[config.mk]
export PLATFORM = ihp-sg13g2
export DESIGN_NAME = ccff_frame_loader_flat
export DESIGN_NICKNAME = d
export VERILOG_FILES = /design/src/rtl/ccff_frame_loader_if.sv /design/src/rtl/ccff_frame_loader.sv /design/src/flat_wrapper.sv
export SDC_FILE = /design/constraint.sdc
export NUM_CORES = 1
export LEC_CHECK = 0
export BUFFER_PORTS_ARGS = -buffer_cell sg13g2_buf_2
export CORE_MARGIN = 20
export CORE_UTILIZATION = 40
export DETAILED_ROUTE_END_ITERATION = 6
export PLACE_DENSITY = 0.61
export SLEW_MARGIN = 20
export SYNTH_ARGS = -nofsm -noshare
export SYNTH_HDL_FRONTEND = slang
export SYNTH_SLANG_ARGS = --single-unit
[constraint.sdc]
create_clock -name prog_clk -period 2.35 [get_ports prog_clk]
set_input_delay 0.47 -clock prog_clk [delete_from_list [all_inputs] [get_ports prog_clk]]
set_output_delay 0.47 -clock prog_clk [all_outputs]
set_load 0.005 [all_outputs]
[src/rtl/ccff_frame_loader_if.sv]
// Bit-serial configuration bus between a frame source and ccff_frame_loader.
// The master modport is the source side; the slave modport is the loader side.
interface ccff_frame_loader_if #(
    parameter int FRAME_BITS = 16
);
    logic                  ccff_head;
    logic                  ccff_valid;
    logic                  ccff_ready;
    logic                  cfg_abort;
    logic                  ccff_tail;
    logic [FRAME_BITS-1:0] mem_out;
    logic [FRAME_BITS-1:0] mem_outb;
    logic                  cfg_done;
    logic                  cfg_err;

    modport master (
        output ccff_head,
        output ccff_valid,
        output cfg_abort,
        input  ccff_ready,
        input  ccff_tail,
        input  mem_out,
        input  mem_outb,
        input  cfg_done,
        input  cfg_err
    );

    modport slave (
        input  ccff_head,
        input  ccff_valid,
        input  cfg_abort,
        output ccff_ready,
        output ccff_tail,
        output mem_out,
        output mem_outb,
        output cfg_done,
        output cfg_err
    );
endinterface

[src/rtl/ccff_frame_loader.sv]
// Serial configuration-frame loader: shifts a parity-protected frame and commits
// it atomically to complementary TGATE select outputs; sr MSB doubles as the chain tail.
module ccff_frame_loader #(
    parameter int FRAME_BITS = 16
) (
    input  logic               prog_clk,
    input  logic               pReset,
    ccff_frame_loader_if.slave bus
);
    localparam int CNT_W = $clog2(FRAME_BITS + 1);

    typedef enum logic [1:0] {
        ST_SHIFT  = 2'd0,
        ST_PARITY = 2'd1,
        ST_COMMIT = 2'd2
    } state_t;

    state_t                r_state;
    state_t                w_next;
    logic [CNT_W-1:0]      r_cnt;
    logic                  r_par;
    logic                  r_bad;
    logic [FRAME_BITS-1:0] r_sr;
    logic [FRAME_BITS-1:0] r_mem;
    logic [FRAME_BITS-1:0] r_memb;
    logic                  r_done;
    logic                  r_err;

    logic                  w_ready;
    logic                  w_abort;
    logic                  w_xfer;
    logic                  w_last_data;

    // Abort is ignored in COMMIT so an in-flight commit always completes.
    assign w_ready     = ~pReset & (r_state != ST_COMMIT);
    assign w_abort     = bus.cfg_abort & (r_state != ST_COMMIT);
    assign w_xfer      = bus.ccff_valid & w_ready & ~w_abort;
    assign w_last_data = (r_cnt == CNT_W'(FRAME_BITS - 1));

    always_ff @(posedge prog_clk or posedge pReset) begin
        if (pReset) begin
            r_state <= ST_SHIFT;
        end else begin
            r_state <= w_next;
        end
    end

    always_comb begin
        w_next = r_state;
        case (r_state)
            ST_SHIFT: begin
                if (w_abort) begin
                    w_next = ST_SHIFT;
                end else if (w_xfer && w_last_data) begin
                    w_next = ST_PARITY;
                end
            end
            ST_PARITY: begin
                if (w_abort) begin
                    w_next = ST_SHIFT;
                end else if (w_xfer) begin
                    w_next = ST_COMMIT;
                end
            end
            ST_COMMIT: w_next = ST_SHIFT;
            default:   w_next = ST_SHIFT;
        endcase
    end

    always_ff @(posedge prog_clk or posedge pReset) begin
        if (pReset) begin
            r_cnt  <= '0;
            r_par  <= 1'b0;
            r_bad  <= 1'b0;
            r_sr   <= '0;
            r_mem  <= '0;
            r_memb <= '1;
            r_done <= 1'b0;
            r_err  <= 1'b0;
        end else begin
            r_done <= 1'b0;
            case (r_state)
                ST_SHIFT: begin
                    if (w_abort) begin
                        r_cnt <= '0;
                        r_par <= 1'b0;
                    end else if (w_xfer) begin
                        r_sr  <= {r_sr[FRAME_BITS-2:0], bus.ccff_head};
                        r_cnt <= r_cnt + CNT_W'(1);
                        r_par <= r_par ^ bus.ccff_head;
                    end
                end
                ST_PARITY: begin
                    if (w_abort) begin
                        r_cnt <= '0;
                        r_par <= 1'b0;
                    end else if (w_xfer) begin
                        r_bad <= r_par ^ bus.ccff_head;
                    end
                end
                ST_COMMIT: begin
                    // mem_out and mem_outb share one edge so the select pair never overlaps.
                    if (!r_bad) begin
                        r_mem  <= r_sr;
                        r_memb <= ~r_sr;
                        r_done <= 1'b1;
                        r_err  <= 1'b0;
                    end else begin
                        r_err  <= 1'b1;
                    end
                    r_cnt <= '0;
                    r_par <= 1'b0;
                end
                default: begin
                    r_cnt <= '0;
                    r_par <= 1'b0;
                end
            endcase
        end
    end

    assign bus.ccff_ready = w_ready;
    assign bus.ccff_tail  = r_sr[FRAME_BITS-1];
    assign bus.mem_out    = r_mem;
    assign bus.mem_outb   = r_memb;
    assign bus.cfg_done   = r_done;
    assign bus.cfg_err    = r_err;
endmodule
[src/flat_wrapper.sv]
// flat-port wrapper written by rule: the top's interface ports become plain ports
module ccff_frame_loader_flat 
#(
    parameter int FRAME_BITS = 16
)
  (prog_clk, pReset, bus_ccff_head, bus_ccff_valid, bus_cfg_abort, bus_ccff_ready, bus_ccff_tail, bus_mem_out, bus_mem_outb, bus_cfg_done, bus_cfg_err);
  ccff_frame_loader_if #(.FRAME_BITS(FRAME_BITS)) bus_i ();
  input  logic prog_clk;
  input  logic pReset;
  input wire logic [$bits(bus_i.ccff_head)-1:0] bus_ccff_head;
  input wire logic [$bits(bus_i.ccff_valid)-1:0] bus_ccff_valid;
  input wire logic [$bits(bus_i.cfg_abort)-1:0] bus_cfg_abort;
  output wire logic [$bits(bus_i.ccff_ready)-1:0] bus_ccff_ready;
  output wire logic [$bits(bus_i.ccff_tail)-1:0] bus_ccff_tail;
  output wire logic [$bits(bus_i.mem_out)-1:0] bus_mem_out;
  output wire logic [$bits(bus_i.mem_outb)-1:0] bus_mem_outb;
  output wire logic [$bits(bus_i.cfg_done)-1:0] bus_cfg_done;
  output wire logic [$bits(bus_i.cfg_err)-1:0] bus_cfg_err;
  assign bus_i.ccff_head = bus_ccff_head;
  assign bus_i.ccff_valid = bus_ccff_valid;
  assign bus_i.cfg_abort = bus_cfg_abort;
  assign bus_ccff_ready = bus_i.ccff_ready;
  assign bus_ccff_tail = bus_i.ccff_tail;
  assign bus_mem_out = bus_i.mem_out;
  assign bus_mem_outb = bus_i.mem_outb;
  assign bus_cfg_done = bus_i.cfg_done;
  assign bus_cfg_err = bus_i.cfg_err;
  ccff_frame_loader #(.FRAME_BITS(FRAME_BITS)) u_core (.prog_clk(prog_clk), .pReset(pReset), .bus(bus_i));
endmodule
==> Word level (Yosys, flattened, before mapping) <==
Index checks and enable logic that the tools add are counted.
{ "classes": {"addsub": 1, "reduce_logical": 7, "n_mux": 16, "n_bitwise": 9, "eq_ne": 8} }
{ "op_table": {"columns": ["cell", "count"], "rows": [
  ["16-bit inverter", 1],
  ["5-bit 2-to-1 mux", 3],
  ["5-bit one-hot mux with 2 select lines", 1],
  ["3-bit by 1-bit inequality test with 1-bit output (second input constant)", 3],
  ["2-bit 2-to-1 mux", 4],
  ["1-bit 2-to-1 mux", 6],
  ["2-bit AND reduction", 3],
  ["3-bit AND reduction", 2],
  ["5-bit by 1-bit adder with 5-bit output (second input constant)", 1],
  ["5-bit by 4-bit == test with 1-bit output (second input constant)", 1],
  ["1-bit AND", 4],
  ["2-bit one-hot mux with 2 select lines", 1],
  ["1-bit inverter", 3],
  ["2-bit by 1-bit == test with 1-bit output (second input constant)", 1],
  ["2-bit == test (second input constant)", 1],
  ["2-bit logical NOT", 1],
  ["2-bit by 1-bit inequality test with 1-bit output (second input constant)", 1],
  ["2-bit inequality test (second input constant)", 1],
  ["1-bit one-hot mux with 2 select lines", 1],
  ["1-bit logical AND", 1],
  ["1-bit XOR", 1]
]} }
{ "totals": {"register_bits": 59, "wordCells": 50, "input_bits": 5} }

==> Depth between registers and ports, before layout <==
Gate-level depths: netlist of run 1.
{ "depth": {"word_depth": 8, "mapped_depth": 5, "ltp_nobuf": 3} }

==> Worst setup path before layout of run 1 <==
OpenSTA, ideal clock, no wires.
{ "synth_timing": {"path_kind": "input-to-output", "start": "in pReset", "end": "out bus_ccff_ready", "setup_slack_ns": 0.306, "t_required_ns": 1.880, "stages": 2, "n_path_buf": 0, "t_arrival_ns": 1.574, "path_cell_list": "inv_1 -> and2_1"} }
{ "synth_between": {"elab_chain_len": 2} }
{ "synth_lines": {"columns": ["item", "line", "rtl"], "rows": [
  ["start: declaration", "flat_wrapper.sv:9", "input logic pReset;"],
  ["1-bit inverter", "ccff_frame_loader.sv:35", "assign w_ready = ~pReset & (r_state != ST_COMMIT);"],
  ["1-bit AND", "ccff_frame_loader.sv:35", null],
  ["end: declaration", "flat_wrapper.sv:13", "output wire logic [$bits(bus_i.ccff_ready)-1:0] bus_ccff_ready;"]
]} }
Every way passes these cells.

==> Worst setup path in the final report of run 1 <==
Ends and elaborated chain as after synthesis.

==> results.sh, run 1 <==
export IMPL_status="complete, but fails checks"
export IMPL_violations="max-fanout violations"
export IMPL_nWellTaps=0
export IMPL_worstHoldPathType="flip-flop to flip-flop"
export IMPL_wl_metal3_mm=2.99
export IMPL_vias=1384
export IMPL_wl_metal4_um=4
export IMPL_n_fill_cell=602
export IMPL_synth_area_leaders="dfrbpq_1 65%, mux2_1 23%, inv_1 2.3%, buf_8 2.1%, nor2_1 1.1%"
export IMPL_cts_sinks=59
export IMPL_clock_root_buffer="buf_4"
export IMPL_cp_cell_sequence="buf_2 > inv_1 > and2_1 > buf_2"
export IMPL_end_kind="output port"
export IMPL_wirelength_mm=6.48
export IMPL_grt_max_degree=17
export IMPL_cellPowerDensity_nw_per_um2=455
export IMPL_crit_buf_inv=3
export IMPL_avgViaCountPerCell=5.67
export IMPL_ios=41
export IMPL_cts_resized=0
export IMPL_path_class="input port to output port"
export IMPL_drive_gt1_share_pct=25.0
export IMPL_placed_cell_area_um2=4790
export IMPL_tightest_slew_ns=0.240
export IMPL_leakage_uw=0.372
export IMPL_dr_pass1_iters=3
export IMPL_switching_share_pct=15.0
export IMPL_setup_violations=0
export IMPL_cts_inserted_buffers=17
export IMPL_avgSynthCellArea_um2=25.7
export IMPL_clk_pin_slew_ns=0.03
export IMPL_seq_area_um2=2890
export IMPL_timing_critical_path_mode_cell="buf_2"
export IMPL_cts_max_path_buffers=2
export IMPL_synthFlopType="dfrbpq_1"
export IMPL_maxSlewViolCount=0
export IMPL_grt_pass1_vias=1561
export IMPL_synth_top_area_share_pct=65.3
export IMPL_postCtsSetupBuffers=0
export IMPL_worstSkewPairLatency_ns=0.33
export IMPL_crit_family="buffers and inverters"
export IMPL_multiInputGateArea_um2=1310
export IMPL_required_ns=1.88
export IMPL_fin_setup_tns_ns=0
export IMPL_slew_headroom_pct=90.4
export IMPL_worstPathArrival_ns=0.92
export IMPL_grt_overflow=0
export IMPL_slowest_stage="inv_1"
export IMPL_p_clk_share_pct=33.8
export IMPL_cts_tree="done"
export IMPL_yosysTopAreaCell="dfrbpq_1"
export IMPL_core_area_um2=10700
export IMPL_p_int_uw=2010
export IMPL_netlist_instances=172
export IMPL_gp_congestion=0.514
export IMPL_finClkSkew_ns=0.00970
export IMPL_pwr_share_comb_pct=3.0
export IMPL_worst_path_max_fanout=8
export IMPL_place_hpwl_mm=4.69
export IMPL_hold_viol=0
export IMPL_synthToLayoutAreaGrowth_pct=17.7
export IMPL_fanout_violations=1
export IMPL_power_frac_seq_pct=63.2
export IMPL_drc_errors=0
export IMPL_p_switching_uw=355
export IMPL_wire_per_inst_um=26.5
export IMPL_antenna_found_initial=0
export IMPL_synth_net_count=177
export IMPL_critPathMaxStageDelay_ns=0.17
export IMPL_antenna_cells=0
export IMPL_synthMostInstantiatedCell="dfrbpq_1"
export IMPL_cts_max_level=4
export IMPL_netlist_cell_type_count=24
export IMPL_critPathLaunchType="input port"
export IMPL_grt_pass1_wl_mm=10.4
export IMPL_die_y_um=145
export IMPL_ys_ff_latch=59
export IMPL_grt_setup_unrepaired="false"
export IMPL_grtUsageTotal_pct=4.62
export IMPL_wl_metal2_mm=3.48
export IMPL_netlist_area_um2=4430
export IMPL_dieArea_um2=21100
export IMPL_fin_nets=246
export IMPL_drtIter0Drc=48
export IMPL_yosys_warnings=1
export IMPL_numPortBuffers=40
export IMPL_ant_nets=0
export IMPL_rows=27
export IMPL_max_freq_mhz=721
export IMPL_ys_seq_area_share_pct=65.3
export IMPL_post_route_period_util_pct=59.0
export IMPL_cap_viol_max_count=0
export IMPL_start_util_pct=41.4
export IMPL_final_cell_area_um2=5210
export IMPL_die_w_um=145
export IMPL_ir_drop_mv=2.75
export IMPL_min_period_ns=1.39
export IMPL_synth_commonest_cells="59 x dfrbpq_1, 55 x mux2_1, 19 x inv_1"
export IMPL_cts_hold_buf=0
==> per-layer routing <==
layer | share of wire, % | vias to the layer above | GRT usage, %
Metal5 | 0 | - | 0
Metal4 | 0.062 | 0 | 0
Metal3 | 46 | 2 | 7.57
Metal2 | 54 | 610 | 11.3
Metal1 | - | 772 | -
==> worst paths after layout <==
check                                             startpoint  slack [ns]  cells after the start                                 end
hold / removal             u_core.bus.mem_out[0]$_DFFE_PP0P_        0.32                      1   u_core.bus.mem_out[0]$_DFFE_PP0P_
hold reg to reg            u_core.bus.mem_out[0]$_DFFE_PP0P_        0.32                      1   u_core.bus.mem_out[0]$_DFFE_PP0P_
min in group asynchronous                             pReset        0.53                      2         u_core.r_cnt[0]$_DFFE_PP0P_
setup reg to reg               u_core.r_state[1]$_DFFE_PP0P_        1.03                      5  u_core.bus.mem_outb[6]$_DFFE_PP1P_
setup / recovery                                      pReset        0.96                      4                      bus_ccff_ready
max in group asynchronous                             pReset        1.28                      4         u_core.r_sr[10]$_DFFE_PP0P_
==> state kept, by name (all words and copies together), names as in the netlist <==
signal / count
u_core.bus.mem_out: 16
u_core.bus.mem_outb: 16
u_core.r_sr: 16
u_core.r_cnt: 5
u_core.r_state: 2
u_core.bus.cfg_done: 1
u_core.bus.cfg_err: 1
u_core.r_bad: 1
u_core.r_par: 1
==> kinds of logic (layout without fill, tap and decap cells) <==
group / Yosys count / count (layout) / share of synthesized area (%)
muxes: 55 / 55 / 22.6
xor gates and xnor gates: 1 / 1 / 0.328
AOI/OAI and AO/OA: 3 / 3 / 0.615
and+or+nand+nor: 29 / 29 / 6.19
buffers and inverters: 25 / 97 / 5.00
DFF: 59 / 59 / 65.3
==> per-stage QoR <==
step / total power, uW / std cells / util, % / worst slack, ns / hold slack (ns)
2_1_floorplan: 1560 / 172 / - / 0.306 / 0.299
3_3_place_gp: 1580 / 222 / 44.8 / 0.853 / 0.310
3_5_place_dp: 1590 / 222 / 44.8 / 0.836 / 0.309
4_1_cts: 2390 / 244 / 48.8 / 0.959 / 0.318
5_1_grt: 2440 / 244 / 48.8 / 0.905 / 0.324
6_report: 2370 / 244 / 48.8 / 0.963 / 0.315
==> layout by cell type (no fill, tap or decap), types with 2 or more instances in the layout <==
master,count
a21oi_1,2
mux2_1,55
nand3_1,2
nor3_1,3
buf_8,16
nor2_1,7
and2_1,5
dfrbpq_1,59
nand2_1,2
buf_2,41
buf_1,15
inv_1,24
==> power groups by stage <==
| stage | Clock (uW) | Combinational [uW] | Sequential [uW] |
|---|---|---|---|
| 6_report | 801 | 71.5 | 1500 |
| 5_1_grt | 859 | 78.7 | 1510 |
| 3_3_place_gp | 0 | 71.4 | 1510 |
| 3_5_place_dp | 0 | 72.2 | 1510 |
| 2_1_floorplan | 0 | 59.7 | 1500 |
| 4_1_cts | 814 | 72.6 | 1500 |
==> cell type report <==
class | instances | area share, %
Multi-Input combinational cell | 88 | 25.2
Inverter | 19 | 1.99
Timing Repair Buffer | 56 | 9.23
Sequential cell | 59 | 55.5
Clock buffer | 17 | 7.53
Clock inverter | 5 | 0.523
==> worst reg2reg max path: cells and delay by family, from the launching register on <==
family | cells | stage delay (ns)
simple gates | 2 | 0.35
mux | 1 | 0.21
flops | 1 | 0.20
buf+inv | 2 | 0.44
No activity file was read; power rests on OpenSTA's default activity.
==> inputs of run 2 (changes only) <==
==> constraint.sdc (replaced) <==
create_clock -name prog_clk -period 1.3 [get_ports prog_clk]
set_input_delay 0.26 -clock prog_clk [delete_from_list [all_inputs] [get_ports prog_clk]]
set_output_delay 0.26 -clock prog_clk [all_outputs]
set_load 0.005 [all_outputs]
==> run 2 against run 1 <==
The run still ends with max-fanout violations unresolved. Sequential cell count is the same. Sequential share of layout area shrank 1.0 points. Clock power grew 79%. Hold slack lost 0.16 ns. Final cell count grew 3.3%. Total power grew 80%. First-iteration DRC count grew 10%. Core utilization grew 0.93 points. Sequential power grew 81%. Via count grew 2.1%. Combinational power grew 94%. Critical endpoint unchanged.
==> results.sh, run 2 (synthesis results as in run 1) <==
export IMPL_slowest_stage="dfrbpq_1"
export IMPL_post_route_period_util_pct=83.9
export IMPL_critPathMaxStageDelay_ns=0.20
export IMPL_seq_area_um2=2890
export IMPL_path_class="flip-flop to output port"
export IMPL_cts_tree="done"
export IMPL_fin_nets=254
export IMPL_fanout_violations=1
export IMPL_cts_hold_buf=0
export IMPL_worstHoldPathType="input port to flip-flop"
export IMPL_clock_root_buffer="buf_4"
export IMPL_maxSlewViolCount=0
export IMPL_fin_util_pct=49.7
export IMPL_numPortBuffers=40
export IMPL_place_hpwl_mm=4.85
export IMPL_cts_max_level=4
export IMPL_clk_pin_slew_ns=0.03
export IMPL_layout_cells_non_filler=252
export IMPL_grt_setup_unrepaired="false"
export IMPL_avgViaCountPerCell=5.61
export IMPL_ios=41
export IMPL_worstPathArrival_ns=0.83
export IMPL_fin_setup_tns_ns=0
export IMPL_drive_gt1_share_pct=27.0
export IMPL_core_area_um2=10700
export IMPL_wirelength_mm=6.36
export IMPL_worst_path_max_fanout=3
export IMPL_die_y_um=145
export IMPL_grtUsageTotal_pct=4.52
export IMPL_synthToLayoutAreaGrowth_pct=19.9
export IMPL_slew_headroom_pct=88.2
export IMPL_drtIter0Drc=53
export IMPL_drc_errors=0
export IMPL_cts_resized=0
export IMPL_worst_slack_ns=0.209
export IMPL_start_util_pct=41.4
export IMPL_n_fill_cell=590
export IMPL_status="complete, but fails checks"
export IMPL_leakage_uw=0.370
export IMPL_grt_max_degree=17
export IMPL_postCtsSetupBuffers=0
export IMPL_cts_inserted_buffers=17
export IMPL_grt_overflow=0
export IMPL_gp_congestion=0.516
export IMPL_antenna_found_initial=0
export IMPL_nWellTaps=0
export IMPL_cts_max_path_buffers=2
export IMPL_ir_drop_mv=2.96
export IMPL_min_period_ns=1.09
export IMPL_final_common_cell="dfrbpq_1"
export IMPL_worstSkewPairLatency_ns=0.33
export IMPL_cap_viol_max_count=0
export IMPL_final_cell_mix="59 x dfrbpq_1, 55 x mux2_1, 45 x buf_2, 23 x inv_1, 18 x buf_8"
export IMPL_cellPowerDensity_nw_per_um2=805
export IMPL_tightest_slew_ns=0.295
export IMPL_dr_pass1_iters=4
export IMPL_pre_cts_ws_ns=0.114
export IMPL_cp_cell_sequence="nand2b_1 > and2_1 > buf_2"
export IMPL_die_w_um=145
export IMPL_max_freq_mhz=917
export IMPL_whs_ns=0.152
export IMPL_dp_cells=230
export IMPL_wire_per_inst_um=25.2
export IMPL_ant_nets=0
export IMPL_hold_viol=0
export IMPL_grt_pass1_vias=1587
export IMPL_grt_pass1_wl_mm=10.1
export IMPL_antenna_cells=0
export IMPL_vias=1413
export IMPL_finClkSkew_ns=0.00378
export IMPL_violations="max-fanout violations"
export IMPL_required_ns=1.04
export IMPL_dieArea_um2=21100
export IMPL_end_kind="output port"
export IMPL_cts_sinks=59
export IMPL_multiInputGateArea_um2=1310
export IMPL_setup_violations=0
export IMPL_rows=27
export IMPL_critPathLaunchType="flip-flop"
[run 2: final cells by class]
| type | count | share of cell area [%] |
|---|---|---|
| sequential | 59 | 54.5 |
| multi-input combinational | 88 | 24.8 |
| timing repair buffer | 64 | 10.9 |
| clock buffer | 17 | 7.38 |
| inverter | 19 | 1.98 |
| clock inverter | 5 | 0.513 |
[run 2: per-layer routing]
metal   GRT usage [%]  wire length [um]  up-vias
Metal5              0                 0        -
Metal4              0                22        0
Metal3           7.52              2990        5
Metal2           10.9              3350      618
Metal1              -                 -      790
[run 2: path summary, 6_finish.rpt]
path,slack [ns],startpoint,cells after the start,end
hold reg to reg,0.31,u_core.bus.mem_outb[4]$_DFFE_PP1P_,1,u_core.bus.mem_outb[4]$_DFFE_PP1P_
setup / recovery,0.21,u_core.r_state[1]$_DFFE_PP0P_,3,bus_ccff_ready
max in group asynchronous,0.70,pReset,4,u_core.bus.mem_out[10]$_DFFE_PP0P_
setup reg to reg,0.26,u_core.r_state[0]$_DFFE_PP0P_,4,u_core.r_sr[7]$_DFFE_PP0P_
hold / removal,0.15,bus_ccff_head,2,u_core.r_sr[0]$_DFFE_PP0P_
min in group asynchronous,0.30,pReset,3,u_core.r_cnt[1]$_DFFE_PP0P_
[run 2: power breakdown]
group / internal (uW) / switching, uW
clock: 936 / 494
sequential: 2630 / 77.4
combinational: 85.4 / 53.9
total: 3650 / 625
[run 2: through the flow]
stage	power (uW)	instance area (um2)
6_report	4270	5310
2_1_floorplan	2810	4430
4_1_cts	4310	5310
5_1_grt	4420	5310
3_5_place_dp	2880	4890
3_3_place_gp	2870	4890
[run 2: critical path, delay by kind of cell, from the launching register on]
family	cells	cell delay, ns
AND/OR/NAND/NOR	2	0.23
flip-flops	1	0.20
buffers and inverters	1	0.07
==> inputs of run 3 (changes only) <==
==> constraint.sdc (replaced) <==
create_clock -name prog_clk -period 1.05 [get_ports prog_clk]
set_input_delay 0.21 -clock prog_clk [delete_from_list [all_inputs] [get_ports prog_clk]]
set_output_delay 0.21 -clock prog_clk [all_outputs]
set_load 0.005 [all_outputs]
==> run 3 against run 2 <==
The run still ends with max-fanout violations unresolved. Final cell count unchanged. Worst setup slack worse by 0.13 ns. Core utilization up 0.27 points. Die area unchanged. Clock-buffer cell count unchanged. Cell area up 0.55%. Non-clock buffer count unchanged. Clock skew about the same. Routed wire length up 0.75%. Largest power group unchanged. Highest routed layer unchanged.
==> results.sh, run 3 (synthesis results as in run 1) <==
export IMPL_status="complete, but fails checks"
export IMPL_violations="max-fanout violations"
export IMPL_grt_pass1_wl_mm=10.2
export IMPL_ant_nets=0
export IMPL_fin_nets=254
export IMPL_critPathLaunchType="flip-flop"
export IMPL_ff2ff_path_depth=6
export IMPL_cts_max_level=4
export IMPL_worstSetupStartpoint="u_core.r_state[1]$_DFFE_PP0P_"
export IMPL_avgViaCountPerCell=5.40
export IMPL_grt_pass1_vias=1592
export IMPL_antenna_found_initial=0
export IMPL_min_period_ns=0.972
export IMPL_clock_root_buffer="buf_4"
export IMPL_antenna_cells=0
export IMPL_cts_inserted_buffers=17
export IMPL_vias=1362
export IMPL_worstHoldPathType="input port to flip-flop"
export IMPL_start_util_pct=41.4
export IMPL_max_freq_mhz=1030
export IMPL_grtUsageTotal_pct=4.49
export IMPL_finClkSkew_ns=0.00400
export IMPL_slowest_stage="dfrbpq_1"
export IMPL_cellPowerDensity_nw_per_um2=992
export IMPL_worstPathArrival_ns=0.76
export IMPL_clk_pin_slew_ns=0.03
export IMPL_hold_viol=0
export IMPL_gp_congestion=0.526
export IMPL_cp_endpoint="bus_ccff_ready"
export IMPL_cts_sinks=59
export IMPL_crit_family="flip-flops"
export IMPL_regToRegStartpoint="u_core.r_state[1]$_DFFE_PP0P_"
export IMPL_grt_overflow=0
export IMPL_drtIter0Drc=35
export IMPL_worst_path_stages=3
export IMPL_ios=41
export IMPL_cts_hold_buf=0
export IMPL_synthToLayoutAreaGrowth_pct=20.6
export IMPL_place_hpwl_mm=4.78
export IMPL_maxSlewViolCount=0
export IMPL_wl_metal2_mm=3.48
export IMPL_die_y_um=145
export IMPL_cap_viol_max_count=0
export IMPL_path_class="flip-flop to output port"
export IMPL_final_cell_mix="59 x dfrbpq_1, 55 x mux2_1, 48 x buf_2, 23 x inv_1, 19 x buf_8"
export IMPL_wire_per_inst_um=25.4
export IMPL_whs_ns=0.100
export IMPL_numPortBuffers=40
export IMPL_slew_headroom_pct=91.1
export IMPL_ir_drop_mv=6.19
export IMPL_fanout_violations=1
export IMPL_drive_gt1_share_pct=29.0
export IMPL_r2r_setup_slack_ns=0.09
export IMPL_wl_metal3_mm=2.93
export IMPL_leakage_uw=0.366
export IMPL_worstSkewPairLatency_ns=0.33
export IMPL_core_area_um2=10700
export IMPL_required_ns=0.84
export IMPL_fin_setup_tns_ns=0
export IMPL_cp_cell_sequence="nand2b_1 > and2_1 > buf_2"
export IMPL_wirelength_mm=6.41
export IMPL_grt_setup_unrepaired="false"
export IMPL_setup_violations=0
export IMPL_worst_path_max_fanout=3
export IMPL_dr_pass1_iters=4
export IMPL_dieArea_um2=21100
export IMPL_grt_max_degree=17
export IMPL_post_route_period_util_pct=92.6
export IMPL_critPathMaxStageDelay_ns=0.19
export IMPL_seq_area_um2=2890
export IMPL_cts_max_path_buffers=2
export IMPL_placed_cell_area_um2=4910
export IMPL_tightest_slew_ns=0.223
export IMPL_min_delay_path_depth=2
export IMPL_nWellTaps=0
export IMPL_die_w_um=145
export IMPL_r2r_end="u_core.bus.mem_outb[6]$_DFFE_PP1P_"
export IMPL_totalPowerFinal_uw=5290
export IMPL_crit_buf_inv=1
export IMPL_rows=27
export IMPL_drc_errors=0
export IMPL_wl_metal4_um=3
export IMPL_final_common_cell="dfrbpq_1"
export IMPL_end_kind="output port"
export IMPL_cts_tree="done"
export IMPL_multiInputGateArea_um2=1310
export IMPL_final_cell_area_um2=5340
export IMPL_n_fill_cell=596
==> run 3: routing by layer <==
metal / global-route usage, % / part of all wire, %
Metal2: 10.7 / 54
Metal3: 7.64 / 46
Metal4: 0 / 0.047
Metal5: 0 / 0
==> run 3: per-stage QoR <==
stage | util (%) | cells | worst slack, ns
final | 50.0 | 252 | 0.0782
after global routing | 50.0 | 252 | 0.0130
after CTS | 50.0 | 252 | 0.0580
after detailed placement | 46.0 | 229 | 0.0280
after global placement | 46.0 | 229 | 0.0643
after floorplan | - | 172 | 0.000944
==> run 3: worst min-delay path by stage <==
stage | slack (ns) | start | end
after floorplan | 0.30 | u_core.bus.mem_outb[0]$_DFFE_PP1P_ | u_core.bus.mem_outb[0]$_DFFE_PP1P_
after global placement | 0.31 | u_core.bus.mem_out[15]$_DFFE_PP0P_ | u_core.bus.mem_out[15]$_DFFE_PP0P_
after detailed placement | 0.31 | u_core.bus.mem_out[6]$_DFFE_PP0P_ | u_core.bus.mem_out[6]$_DFFE_PP0P_
after CTS | 0.09 | bus_ccff_head | u_core.r_sr[0]$_DFFE_PP0P_
after global routing | 0.07 | bus_ccff_head | u_core.r_sr[0]$_DFFE_PP0P_
final | 0.10 | bus_ccff_head | u_core.r_sr[0]$_DFFE_PP0P_
==> run 3: timing repair <==
item / in CTS / in global routing
resized for setup: 0 / 0
setup buffers: 1 / 0
setup endpoints to repair: 1 / 0
==> run 3: power breakdown <==
part / internal (uW) / switching, uW
clock: 1160 / 611
combinational: 105 / 65.4
sequential: 3250 / 100
total: 4520 / 777
==> run 3: final cells by class <==
| class | instances | share of cell area, % |
|---|---|---|
| sequential | 59 | 54.2 |
| multi-input combinational | 88 | 24.6 |
| timing repair buffer | 64 | 11.4 |
| clock buffer | 17 | 7.34 |
| inverter | 19 | 1.97 |
| clock inverter | 5 | 0.510 |
